$ cat config.mk
export PLATFORM = asap7
export DESIGN_NAME = if_prefetch
export DESIGN_NICKNAME = d
export VERILOG_FILES = /design/src/rtl/if_prefetch_pkg.sv /design/src/rtl/if_fifo.sv /design/src/rtl/if_prefetch.sv
export SDC_FILE = /design/constraint.sdc
export NUM_CORES = 1
export LEC_CHECK = 0
export ABC_CLOCK_PERIOD_IN_PS = 310
export CORE_ASPECT_RATIO = 0.9
export CORE_MARGIN = 2.5
export CORE_UTILIZATION = 55
export CORNER = BC
export DETAILED_ROUTE_END_ITERATION = 8
export DONT_BUFFER_PORTS = 1
export GPL_TIMING_DRIVEN = 0
export PLACE_DENSITY = 0.76
export SYNTH_ARGS = -nofsm -noshare
export SYNTH_HDL_FRONTEND = slang
export SYNTH_HIERARCHICAL = 1
export SYNTH_MINIMUM_KEEP_SIZE = 0
export SYNTH_SLANG_ARGS = --single-unit
$ cat constraint.sdc
# times in ps, capacitances in fF
create_clock -name clk -period 310 [get_ports clk]
set_input_delay 15.5 -clock clk [delete_from_list [all_inputs] [get_ports clk]]
set_output_delay 15.5 -clock clk [all_outputs]
set_load 2 [all_outputs]
$ cat src/rtl/if_prefetch_pkg.sv
// if_prefetch_pkg: default widths and counter sizing shared by the fetch unit
package if_prefetch_pkg;
  localparam int DEF_XLEN = 32;
  localparam int DEF_PC_WIDTH = 32;
  function automatic int cnt_w(input int depth);
    return $clog2(depth + 1);
  endfunction
endpackage

$ cat src/rtl/if_fifo.sv
// if_fifo: synchronous FIFO with flush, count, empty and full
module if_fifo
  import if_prefetch_pkg::*;
#(
  parameter int WIDTH = 64,
  parameter int DEPTH = 4
) (
  input  logic                       clk,
  input  logic                       rst_n,
  input  logic                       flush,
  input  logic                       push,
  input  logic                       pop,
  input  logic [WIDTH-1:0]           din,
  output logic [WIDTH-1:0]           dout,
  output logic [cnt_w(DEPTH)-1:0]    count,
  output logic                       empty,
  output logic                       full
);
  localparam int AW = $clog2(DEPTH);
  localparam int CW = cnt_w(DEPTH);
  logic [WIDTH-1:0] mem [DEPTH];
  logic [AW-1:0] rd, wr;
  logic do_push, do_pop;
  assign empty = count == '0;
  assign full = count == CW'(DEPTH);
  assign do_push = push && !full && !flush;
  assign do_pop = pop && !empty && !flush;
  assign dout = mem[rd];
  always_ff @(posedge clk or negedge rst_n)
    if (!rst_n) begin
      rd <= '0;
      wr <= '0;
      count <= '0;
      for (int i = 0; i < DEPTH; i++) mem[i] <= '0;
    end else if (flush) begin
      rd <= '0;
      wr <= '0;
      count <= '0;
    end else begin
      if (do_push) mem[wr] <= din;
      wr <= wr + AW'(do_push);
      rd <= rd + AW'(do_pop);
      count <= count + CW'(do_push) - CW'(do_pop);
    end
endmodule

$ cat src/rtl/if_prefetch.sv
// if_prefetch: decoupled instruction fetcher with credit-limited prefetch FIFO and redirect flush
module if_prefetch
  import if_prefetch_pkg::*;
#(
  parameter int XLEN = DEF_XLEN,
  parameter int PC_WIDTH = DEF_PC_WIDTH,
  parameter int DEPTH = 4,
  parameter logic [PC_WIDTH-1:0] RESET_PC = '0
) (
  input  logic                clk,
  input  logic                rst_n,
  input  logic                pcsrc,
  input  logic [PC_WIDTH-1:0] pctarget,
  output logic                imem_req,
  output logic [PC_WIDTH-1:0] imem_addr,
  input  logic                imem_gnt,
  input  logic                imem_rvalid,
  input  logic [XLEN-1:0]     imem_rdata,
  output logic                inst_valid,
  input  logic                inst_ready,
  output logic [XLEN-1:0]     instruction,
  output logic [PC_WIDTH-1:0] pc,
  output logic [PC_WIDTH-1:0] pcplus4
);
  localparam int CW = cnt_w(DEPTH);
  logic [PC_WIDTH-1:0] fetch_pc, resp_pc, tgt;
  logic [CW-1:0] outst, discard, count;
  logic [CW:0] credits;
  logic empty, full, pop, push, rsp, issue;
  logic [PC_WIDTH+XLEN-1:0] head;
  assign tgt = pctarget & ~PC_WIDTH'(3);
  assign pop = inst_valid && inst_ready;
  assign credits = (CW+1)'(count) + (CW+1)'(outst) - (CW+1)'(pop);
  assign imem_req = rst_n && !pcsrc && credits < (CW+1)'(DEPTH);
  assign imem_addr = fetch_pc;
  assign issue = imem_req && imem_gnt;
  // outstanding includes in-flight words already marked for discard
  assign rsp = imem_rvalid && outst != '0;
  assign push = rsp && discard == '0 && !pcsrc && !full;
  assign inst_valid = !empty && !pcsrc;
  assign {pc, instruction} = head;
  assign pcplus4 = pc + PC_WIDTH'(4);
  always_ff @(posedge clk or negedge rst_n)
    if (!rst_n) begin
      fetch_pc <= RESET_PC;
      resp_pc <= RESET_PC;
      outst <= '0;
      discard <= '0;
    end else begin
      outst <= outst + CW'(issue) - CW'(rsp);
      if (pcsrc) begin
        fetch_pc <= tgt;
        resp_pc <= tgt;
        discard <= outst - CW'(rsp);
      end else begin
        if (issue) fetch_pc <= fetch_pc + PC_WIDTH'(4);
        if (rsp && discard != '0) discard <= discard - CW'(1);
        if (push) resp_pc <= resp_pc + PC_WIDTH'(4);
      end
    end
  if_fifo #(.WIDTH(PC_WIDTH + XLEN), .DEPTH(DEPTH)) u_fifo (
    .clk(clk),
    .rst_n(rst_n),
    .flush(pcsrc),
    .push(push),
    .pop(pop),
    .din({resp_pc, imem_rdata}),
    .dout(head),
    .count(count),
    .empty(empty),
    .full(full)
  );
endmodule

=== Word level (Yosys, flattened, before mapping) ===
Index checks and enable logic that the tools add are counted.

* Bits in registers: 333
* Bits in latches: 0
* RAM bits: 0
* Memory bits (read-only): 0
* Bits of input ports: 70
* Output and inout port bits: 130
* Logic and storage cells: 73
* Memories: 0

* Add/subtract/negate cells: 13
* Multiply operators: 0
* Divide/modulo/power cells: 0
* Magnitude comparators: 4
* Equality and inequality tests: 1
* Shifts and indexed selects: 0
* Muxes and demuxes: 15
* Bitwise operators: 3
* Reductions and logical operators: 26

{| class="wikitable"
|+ Operator list
! operator !! count
|-
| bitwise mux 256 bit || 1
|-
| two-way mux 64 bit || 3
|-
| binary-select mux 64 bit (select 2 bit) || 1
|-
| demux 64 bit (select 2 bit) || 1
|-
| two-way mux 32 bit || 4
|-
| adder 32 x 3 -> 32 bit (second input constant) || 3
|-
| logical AND 1 bit || 15
|-
| two-way mux 3 bit || 3
|-
| subtractor 3 x 1 -> 3 bit || 3
|-
| adder 3 x 1 -> 3 bit || 2
|-
| greater-or-equal comparator 3 bit (second input constant) || 2
|-
| logical NOT 3 bit || 2
|-
| inverter 2 -> 3 bit || 2
|-
| nonzero test 2 bit || 3
|-
| nonzero test 3 bit || 2
|-
| adder 2 x 1 -> 2 bit || 2
|-
| adder 3 x 3 -> 4 bit || 1
|-
| less-than comparator 4 x 3 -> 1 bit (second input constant) || 1
|-
| two-way mux 2 bit || 2
|-
| subtractor 4 x 1 -> 4 bit || 1
|-
| equality test 3 bit (second input constant) || 1
|-
| logical NOT 1 bit || 3
|-
| less-than comparator 3 x 1 -> 1 bit (second input constant) || 1
|-
| subtractor 3 x 1 -> 3 bit (second input constant) || 1
|-
| other kinds (2) || 2
|}

=== Depth between registers and ports, before layout ===
Gate-level depths: netlist of run 1.

* Depth after elaboration: 10
* Depth in mapped cells: 15
* Depth with buffers taken out: 13

=== Hierarchy ===
The synthesis of run 1 kept the hierarchy.

{| class="wikitable"
|+ By module, submodules not included
! module !! instances !! cells an instance !! area each (µm²) !! seq. area each (µm²)
|-
| if_fifo || 1 || 1396 || 201.073 || 99.698
|-
| if_prefetch || 1 || 556 || 73.731 || 25.019
|}

=== Least setup slack after synthesis of run 1 ===
No wires, ideal clock.

* Kind: reg-to-output
* Start: register u_fifo.rd[0]
* End: output port pcplus4[22]
* Arrival time: 335.9 ps
* Data required time: 294.5 ps
* Path slack: -41.4 ps
* Stages on the path, launching flop included: 13
* Cell sequence: DFFASRHQNx1 -> BUFx2 -> BUFx2 -> BUFx2 -> NAND2x1 -> OA21x2 -> AO21x1 -> AND5x1 -> AND4x1 -> AND2x2 -> AND5x1 -> AND3x1 -> XOR2x2

* Longest elaborated chain between the ends: 5

{| class="wikitable"
|+ Ends and longest elaborated chain
! what !! RTL line !! source
|-
| start: declaration || if_fifo.sv:22 || <nowiki>logic [AW-1:0] rd, wr;</nowiki>
|-
| start signal: assignment || if_fifo.sv:42 || <nowiki>rd <= rd + AW'(do_pop);</nowiki>
|-
| inverter 2 -> 3 bit (implied by the code) || if_fifo.sv:28 || <nowiki>assign dout = mem[rd];</nowiki>
|-
| binary-select mux 64 bit (select 2 bit) || if_fifo.sv:28 ||
|-
| two-way mux 64 bit (implied by the code) (2 in series) || if_fifo.sv:28 ||
|-
| via pc[5] || if_prefetch.sv:22 || <nowiki>output logic [PC_WIDTH-1:0] pc,</nowiki>
|-
| adder 32 x 3 -> 32 bit || if_prefetch.sv:42 || <nowiki>assign pcplus4 = pc + PC_WIDTH'(4);</nowiki>
|-
| end: declaration || if_prefetch.sv:23 || <nowiki>output logic [PC_WIDTH-1:0] pcplus4</nowiki>
|}

The timed path passes the listed nets, and every way through them passes these cells. The select of a mux whose other input is x is not followed.

=== Final worst setup path of run 1 ===
* Start: register u_fifo.rd[0]
* End: output port pcplus4[28]

Same word-level chain as after synthesis.

==> qor.yml, run 1 <==
status:
  outcome: "finished with violations"
  violations: "hold timing, setup timing"
yosys:
  ys_types: 44
  ys.warnings.count: 33
  synthFlopType: "DFFASRHQNx1"
  netlist_instances: 1952
  synth-async-reset-ratio: 1.000
  syn_area_sq_um: 274.8
  synth_seq_area_share: 0.4538
  ys_ff_latch: 329
  synth.avg_cell_area_sq_um: 0.1408
power_and_ir_drop:
  p_leak_nw: 193.5
  powerDensity_nw_per_um2: 15450
  peakVddDrop_mv: 6.861
  power.total_mw: 5.212
sta:
  slew_viol_final: 0
  worst-slew-pin-transition_ps: 286.5
  hold_ws_ps: -3.057
  post-route-period-util: 1.298
  hold_violations: 2
  final.setup_skew_ps: 8.178
  layout_setup_ws_ps: -92.36
  setup_violations: 25
  rsz0062_at_grt: "yes"
  fin_crit_ps: 402.4
  maxSlewHeadroom: 0.1046
  fmax_mhz: 2485
drt:
  route.m3.wl_mm: 3.723
  dr_wl_m4_mm: 1.324
  route.detailed.drc: 0
  routed_wl_mm: 7.678
  ant_nets: 0
  wire_per_inst_um: 2.660
  drtIter0Drc: 649
  vias: 22675
  drtPass1Iterations: 5
  m2Wirelength_mm: 2.386
  viasPerCell: 7.857
critical_path:
  start_kind: "register"
  required_ps: 295
  path_cells: "BUFx6f, BUFx12f, BUFx12f, NOR2x2, AO21x1, AO21x2, AND5x2, AND4x2, AND5x2, BUFx6f, AND4x1, XOR2x2"
  crit_start: "u_fifo/rd[0]$_DFF_PN0_"
  crit_buf_inv: 4
  rr_startpoint: "u_fifo/count[0]$_DFF_PN0_"
  crit_fanout: 8
  cp.arrival_ps: 387
  crit_family: "simple AND/OR/NAND/NOR gates"
  slowest_delay_ps: 45
  slowest_stage: "DFFASRHQNx1"
  crit_type: "register to output port"
  end_kind: "output port"
finish:
  finalNetCount: 2792
  most-common-layout-cells: "446 x BUFx2, 403 x AO21x1, 329 x DFFASRHQNx1, 329 x TIEHIx1, 215 x INVx1"
  layout_commonest_cell: "BUFx2"
  layout-drive-gt1-share: 0.3152
  final_cell_area_sq_um: 337.4
  diodes: 0
  area_growth_pct: 22.78
cts:
  cts.sinks: 329
  root_buffer: "BUFx8"
  cts_made_buffers: 19
  cts_tree: "built"
  ctsLongestPathBuffers: 3
  clkLatencyLatePin_ps: 70
  htreeDepth: 1
  path_clk_slew_ps: 22
floorplan:
  core_sq_um: 488.4
  die_width_um: 28.56
  initial_core_util: 0.5627
  io_pins: 200
  dieArea_sq_um: 748.4
  die_h_um: 26.21
  row_count: 77
grt:
  grt_util_all_layers: 0.1188
  grt_pass1_wl_mm: 11.43
  grt_max_degree: 238
  grt_pass1_vias: 19902
  grt_overflow: 0
place:
  port_buffers: 0
  place_area_sq_um: 295.6
  gp_congestion: 0.5880
  dp_hpwl_mm: 5.305
flow_run:
  maxCapViolations: 0
worst_hold_path:
  hold_path.class: "input port to async pin"
==> stage by stage <==
step	setup TNS, ps	setup slack, ps	utilization	std cells
2_1_floorplan	-27.28	-15.23	-	2288
3_3_place_gp	-443.8	-59.01	0.6045	2442
3_5_place_dp	-764.1	-57.73	0.6054	2443
4_1_cts	-1586	-89.07	0.6850	2873
5_1_grt	-1970	-100.7	0.6909	2886
6_report	-1752	-92.36	0.6909	2886
==> synth_stat cells, types with 21 or more instances <==
cell | instances | area share
XOR2x2 | 21 | 0.012
INVx1 | 217 | 0.035
AND2x2 | 36 | 0.011
OR4x1 | 22 | 0.0082
NOR2x1 | 81 | 0.026
OAI21x1 | 22 | 0.0093
AO21x1 | 418 | 0.13
BUFx3 | 31 | 0.0099
AND3x1 | 88 | 0.028
OA21x2 | 25 | 0.0093
DFFASRHQNx1 | 329 | 0.45
OR3x1 | 39 | 0.012
AOI21x1 | 188 | 0.080
NAND2x1 | 95 | 0.030
OA211x2 | 73 | 0.031
BUFx2 | 97 | 0.026
XNOR2x2 | 36 | 0.021
==> worst register-to-register path, delay by kind of cell (launching register included) <==
kind / cells / stage delay [ps]
flip-flops: 1 / 44
XOR/XNOR: 2 / 49
AO/OA/AOI/OAI: 2 / 40
adder cells (fa/ha/maj): 1 / 21
AND/OR/NAND/NOR: 6 / 100
buffers and inverters: 3 / 45
==> report_power, final <==
| group | switching, mW | internal (mW) | total [mW] |
|---|---|---|---|
| combinational | 1.05 | 0.939 | 1.99 |
| clock | 0.598 | 0.629 | 1.23 |
| sequential | 0.257 | 1.74 | 2.00 |
==> timing repair <==
item	in CTS	in global routing
cloned	1	1
endpoints found under the hold margin	316	0
pin swaps	11	23
setup endpoints to repair	31	82
setup buffers	28	12
hold buffers	372	0
==> sequential cells by signal (all words and copies together), names as in the netlist <==
signal / count
discard: 3
outst: 3
u_fifo/mem: 256
u_fifo/wr: 2
resp_pc: 30
u_fifo/count: 3
u_fifo/rd: 2
imem_addr: 30
==> logic make-up after synthesis <==
group,share of synthesized area
AOI/OAI and AO/OA,0.2842
xor gates and xnor gates,0.03454
adders and majority gates,0.001963
buffers and inverters,0.08160
DFF,0.4538
other,0.0004775
and+or+nand+nor,0.1434
==> metal layers <==
layer,track usage,vias to the layer above,share of wire
M7,0,-,0
M6,0,0,0
M5,0.02123,2,0.032
M4,0.04528,246,0.17
M3,0.2467,2271,0.48
M2,0.2657,12314,0.31
M1,-,7842,-
==> final timing paths <==
check                                                   end  slack [ps]  depth (start not counted)
max in group asynchronous       u_fifo/mem[221]$_DFFE_PN0P_         155                          5
worst min register to register   u_fifo/mem[42]$_DFFE_PN0P_          48                          2
worst min-delay path            u_fifo/mem[118]$_DFFE_PN0P_          -3                          4
worst max-delay path                            pcplus4[28]         -92                         12
worst max register to register    u_fifo/count[2]$_DFF_PN0_           0                         14
min in group clk                     u_fifo/rd[1]$_DFF_PN0_           2                          5
==> area by class of cell <==
class / count / area, sq um
inverter: 218 / 9.594
timing repair buffer: 415 / 32.47
tie: 339 / 14.83
multi-input combinational: 1251 / 129.0
clock buffer: 25 / 6.765
buffer: 147 / 14.70
tap: 154 / 4.491
fill: 2345 / 151.0
clock inverter: 8 / 0.8019
sequential: 329 / 124.7
No activity file was read; power rests on OpenSTA's default activity.
==> run 2: changes to the inputs <==
ABC_CLOCK_PERIOD_IN_PS = 430   (was 310)
PLACE_DENSITY = 0.73   (was 0.76)
clock period = 430 ps   (was 310 ps; I/O delays follow)
==> run 2 against run 1 <==
  * The flow finishes with violations (slew limit)
  * Worst setup slack better by 97 ps
  * Largest cell class unchanged
  * Hold slack gained 5.7 ps
  * Clock-buffer cell count up 3
  * Critical endpoint is now outst[2]$_DFF_PN0_
  * Sequential share of layout area grew 0.74 points
==> qor.yml, run 2 (synthesized netlist as in run 1, its figures left out) <==
status:
  outcome: "finished with violations"
  violations: "slew limit"
finish:
  seqCellArea_sq_um: 124.7
  largest_reg_flops: 256
  most-common-layout-cells: "442 x BUFx2, 409 x AO21x1, 329 x DFFASRHQNx1, 329 x TIEHIx1, 216 x INVx1"
  fillCellCount: 2517
  layout_commonest_cell: "BUFx2"
  area_growth_pct: 20.36
  largest-register: "u_fifo/mem"
  layout-drive-gt1-share: 0.2977
  diodes: 0
  multi_input_area_sq_um: 128.1
  finalNetCount: 2747
drt:
  ant_nets: 0
  route.detailed.drc: 0
  routed_wl_mm: 7.530
  vias: 22180
  drtIter0Drc: 713
  wire_per_inst_um: 2.653
  drtPass1Iterations: 5
  viasPerCell: 7.815
sta:
  fmax_mhz: 2352
  hold_violations: 0
  final.setup_skew_ps: 8.657
  setup_violations: 0
  worst-slew-pin-transition_ps: 559.0
  post-route-period-util: 0.9886
  hold_ws_ps: 2.683
  maxSlewHeadroom: -0.7468
  tns_ps: 0
  slew_viol_final: 152
  fin_crit_ps: 425.1
place:
  port_buffers: 0
  gp_congestion: 0.5918
  dp_hpwl_mm: 5.335
critical_path:
  crit_fanout: 173
  start_kind: "input port"
  end_kind: "register"
  required_ps: 484
  crit_type: "input port to register"
  cp.arrival_ps: 479
floorplan:
  die_h_um: 26.21
  initial_core_util: 0.5627
  core_sq_um: 488.4
  row_count: 77
  die_width_um: 28.56
  dieArea_sq_um: 748.4
  io_pins: 200
cts:
  cts.sinks: 329
  root_buffer: "BUFx8"
  cts_made_buffers: 18
  ctsLongestPathBuffers: 3
  cts_tree: "built"
  htreeDepth: 1
  path_clk_slew_ps: 17
  clkLatencyLatePin_ps: 70
grt:
  grt_max_degree: 174
  grt_pass1_vias: 19743
  grt_overflow: 0
  grt_pass1_wl_mm: 11.27
  grt_util_all_layers: 0.1169
power_and_ir_drop:
  p_leak_nw: 185.4
  peakVddDrop_mv: 4.394
  powerDensity_nw_per_um2: 11300
flow_run:
  maxCapViolations: 0
worst_hold_path:
  hold_path.class: "input port to register"
-- run 2: critical path: stages --
cell and delay, ps:
BUFx2 11, BUFx2 12, BUFx2 15, BUFx24 19
BUFx24 21, AND2x2 74, OA21x2 20, AND4x1 16
BUFx2 24, XNOR2x2 23, OR2x2 18, FAx1 17
MAJx2 21
-- run 2: routing by layer --
layer / vias to the layer above / routed length (um) / global-route usage
M1: 7750 / - / -
M2: 12123 / 2441 / 0.2695
M3: 2091 / 3648 / 0.2417
M4: 212 / 1210 / 0.03918
M5: 4 / 223 / 0.01892
M6: 0 / 6 / 0
M7: - / 0 / 0
-- run 2: power breakdown --
part / switching [mW] / internal, mW
clock: 0.405 / 0.469
combinational: 0.748 / 0.673
sequential: 0.184 / 1.26
total: 1.34 / 2.40
-- run 2: final timing paths --
kind                                       startpoint                    endpoint  slack [ps]  cells after the start
setup / recovery                                rst_n          outst[2]$_DFF_PN0_           5                     13
setup reg to reg            u_fifo/count[0]$_DFF_PN0_   u_fifo/count[2]$_DFF_PN0_          35                     15
hold reg to reg            u_fifo/mem[24]$_DFFE_PN0P_  u_fifo/mem[24]$_DFFE_PN0P_          47                      2
max in group asynchronous                       rst_n   u_fifo/count[0]$_DFF_PN0_         249                      5
min in group asynchronous                       rst_n  u_fifo/mem[55]$_DFFE_PN0P_          15                      5
hold / removal                            pctarget[9]    imem_addr[9]$_DFFE_PN0P_           3                      6
-- run 2: timing repair --
| item | CTS | global route |
|---|---|---|
| pin swaps | 3 | 2 |
| setup endpoints to repair | 19 | 3 |
| setup buffers | 5 | 0 |
| resized for setup | 29 | 16 |
| hold buffers | 359 | 1 |
| endpoints found under the hold margin | 357 | 1 |
-- run 2: area by class of cell --
| cell class | instances | area share |
|---|---|---|
| multi-input combinational | 1251 | 0.3873 |
| sequential | 329 | 0.3771 |
| timing repair buffer | 368 | 0.08464 |
| tie | 339 | 0.04483 |
| buffer | 150 | 0.04148 |
| inverter | 218 | 0.02896 |
| clock buffer | 28 | 0.02191 |
| tap | 154 | 0.01358 |
| clock inverter | 1 | 0.0002204 |
-- run 2: metrics by stage --
step / area [sq um] / setup slack [ps] / instances / util / power (mW)
finish: 330.7 / 4.895 / 2838 / 0.6773 / 3.738
global route: 330.7 / -0.2299 / 2838 / 0.6773 / 3.839
CTS: 329.7 / 0.4881 / 2837 / 0.6750 / 3.727
detailed placement: 294.9 / -4.376 / 2444 / 0.6038 / 2.721
global placement: 294.0 / -2.769 / 2442 / 0.6020 / 2.681
floorplan: 289.5 / 72.61 / 2288 / - / 2.520
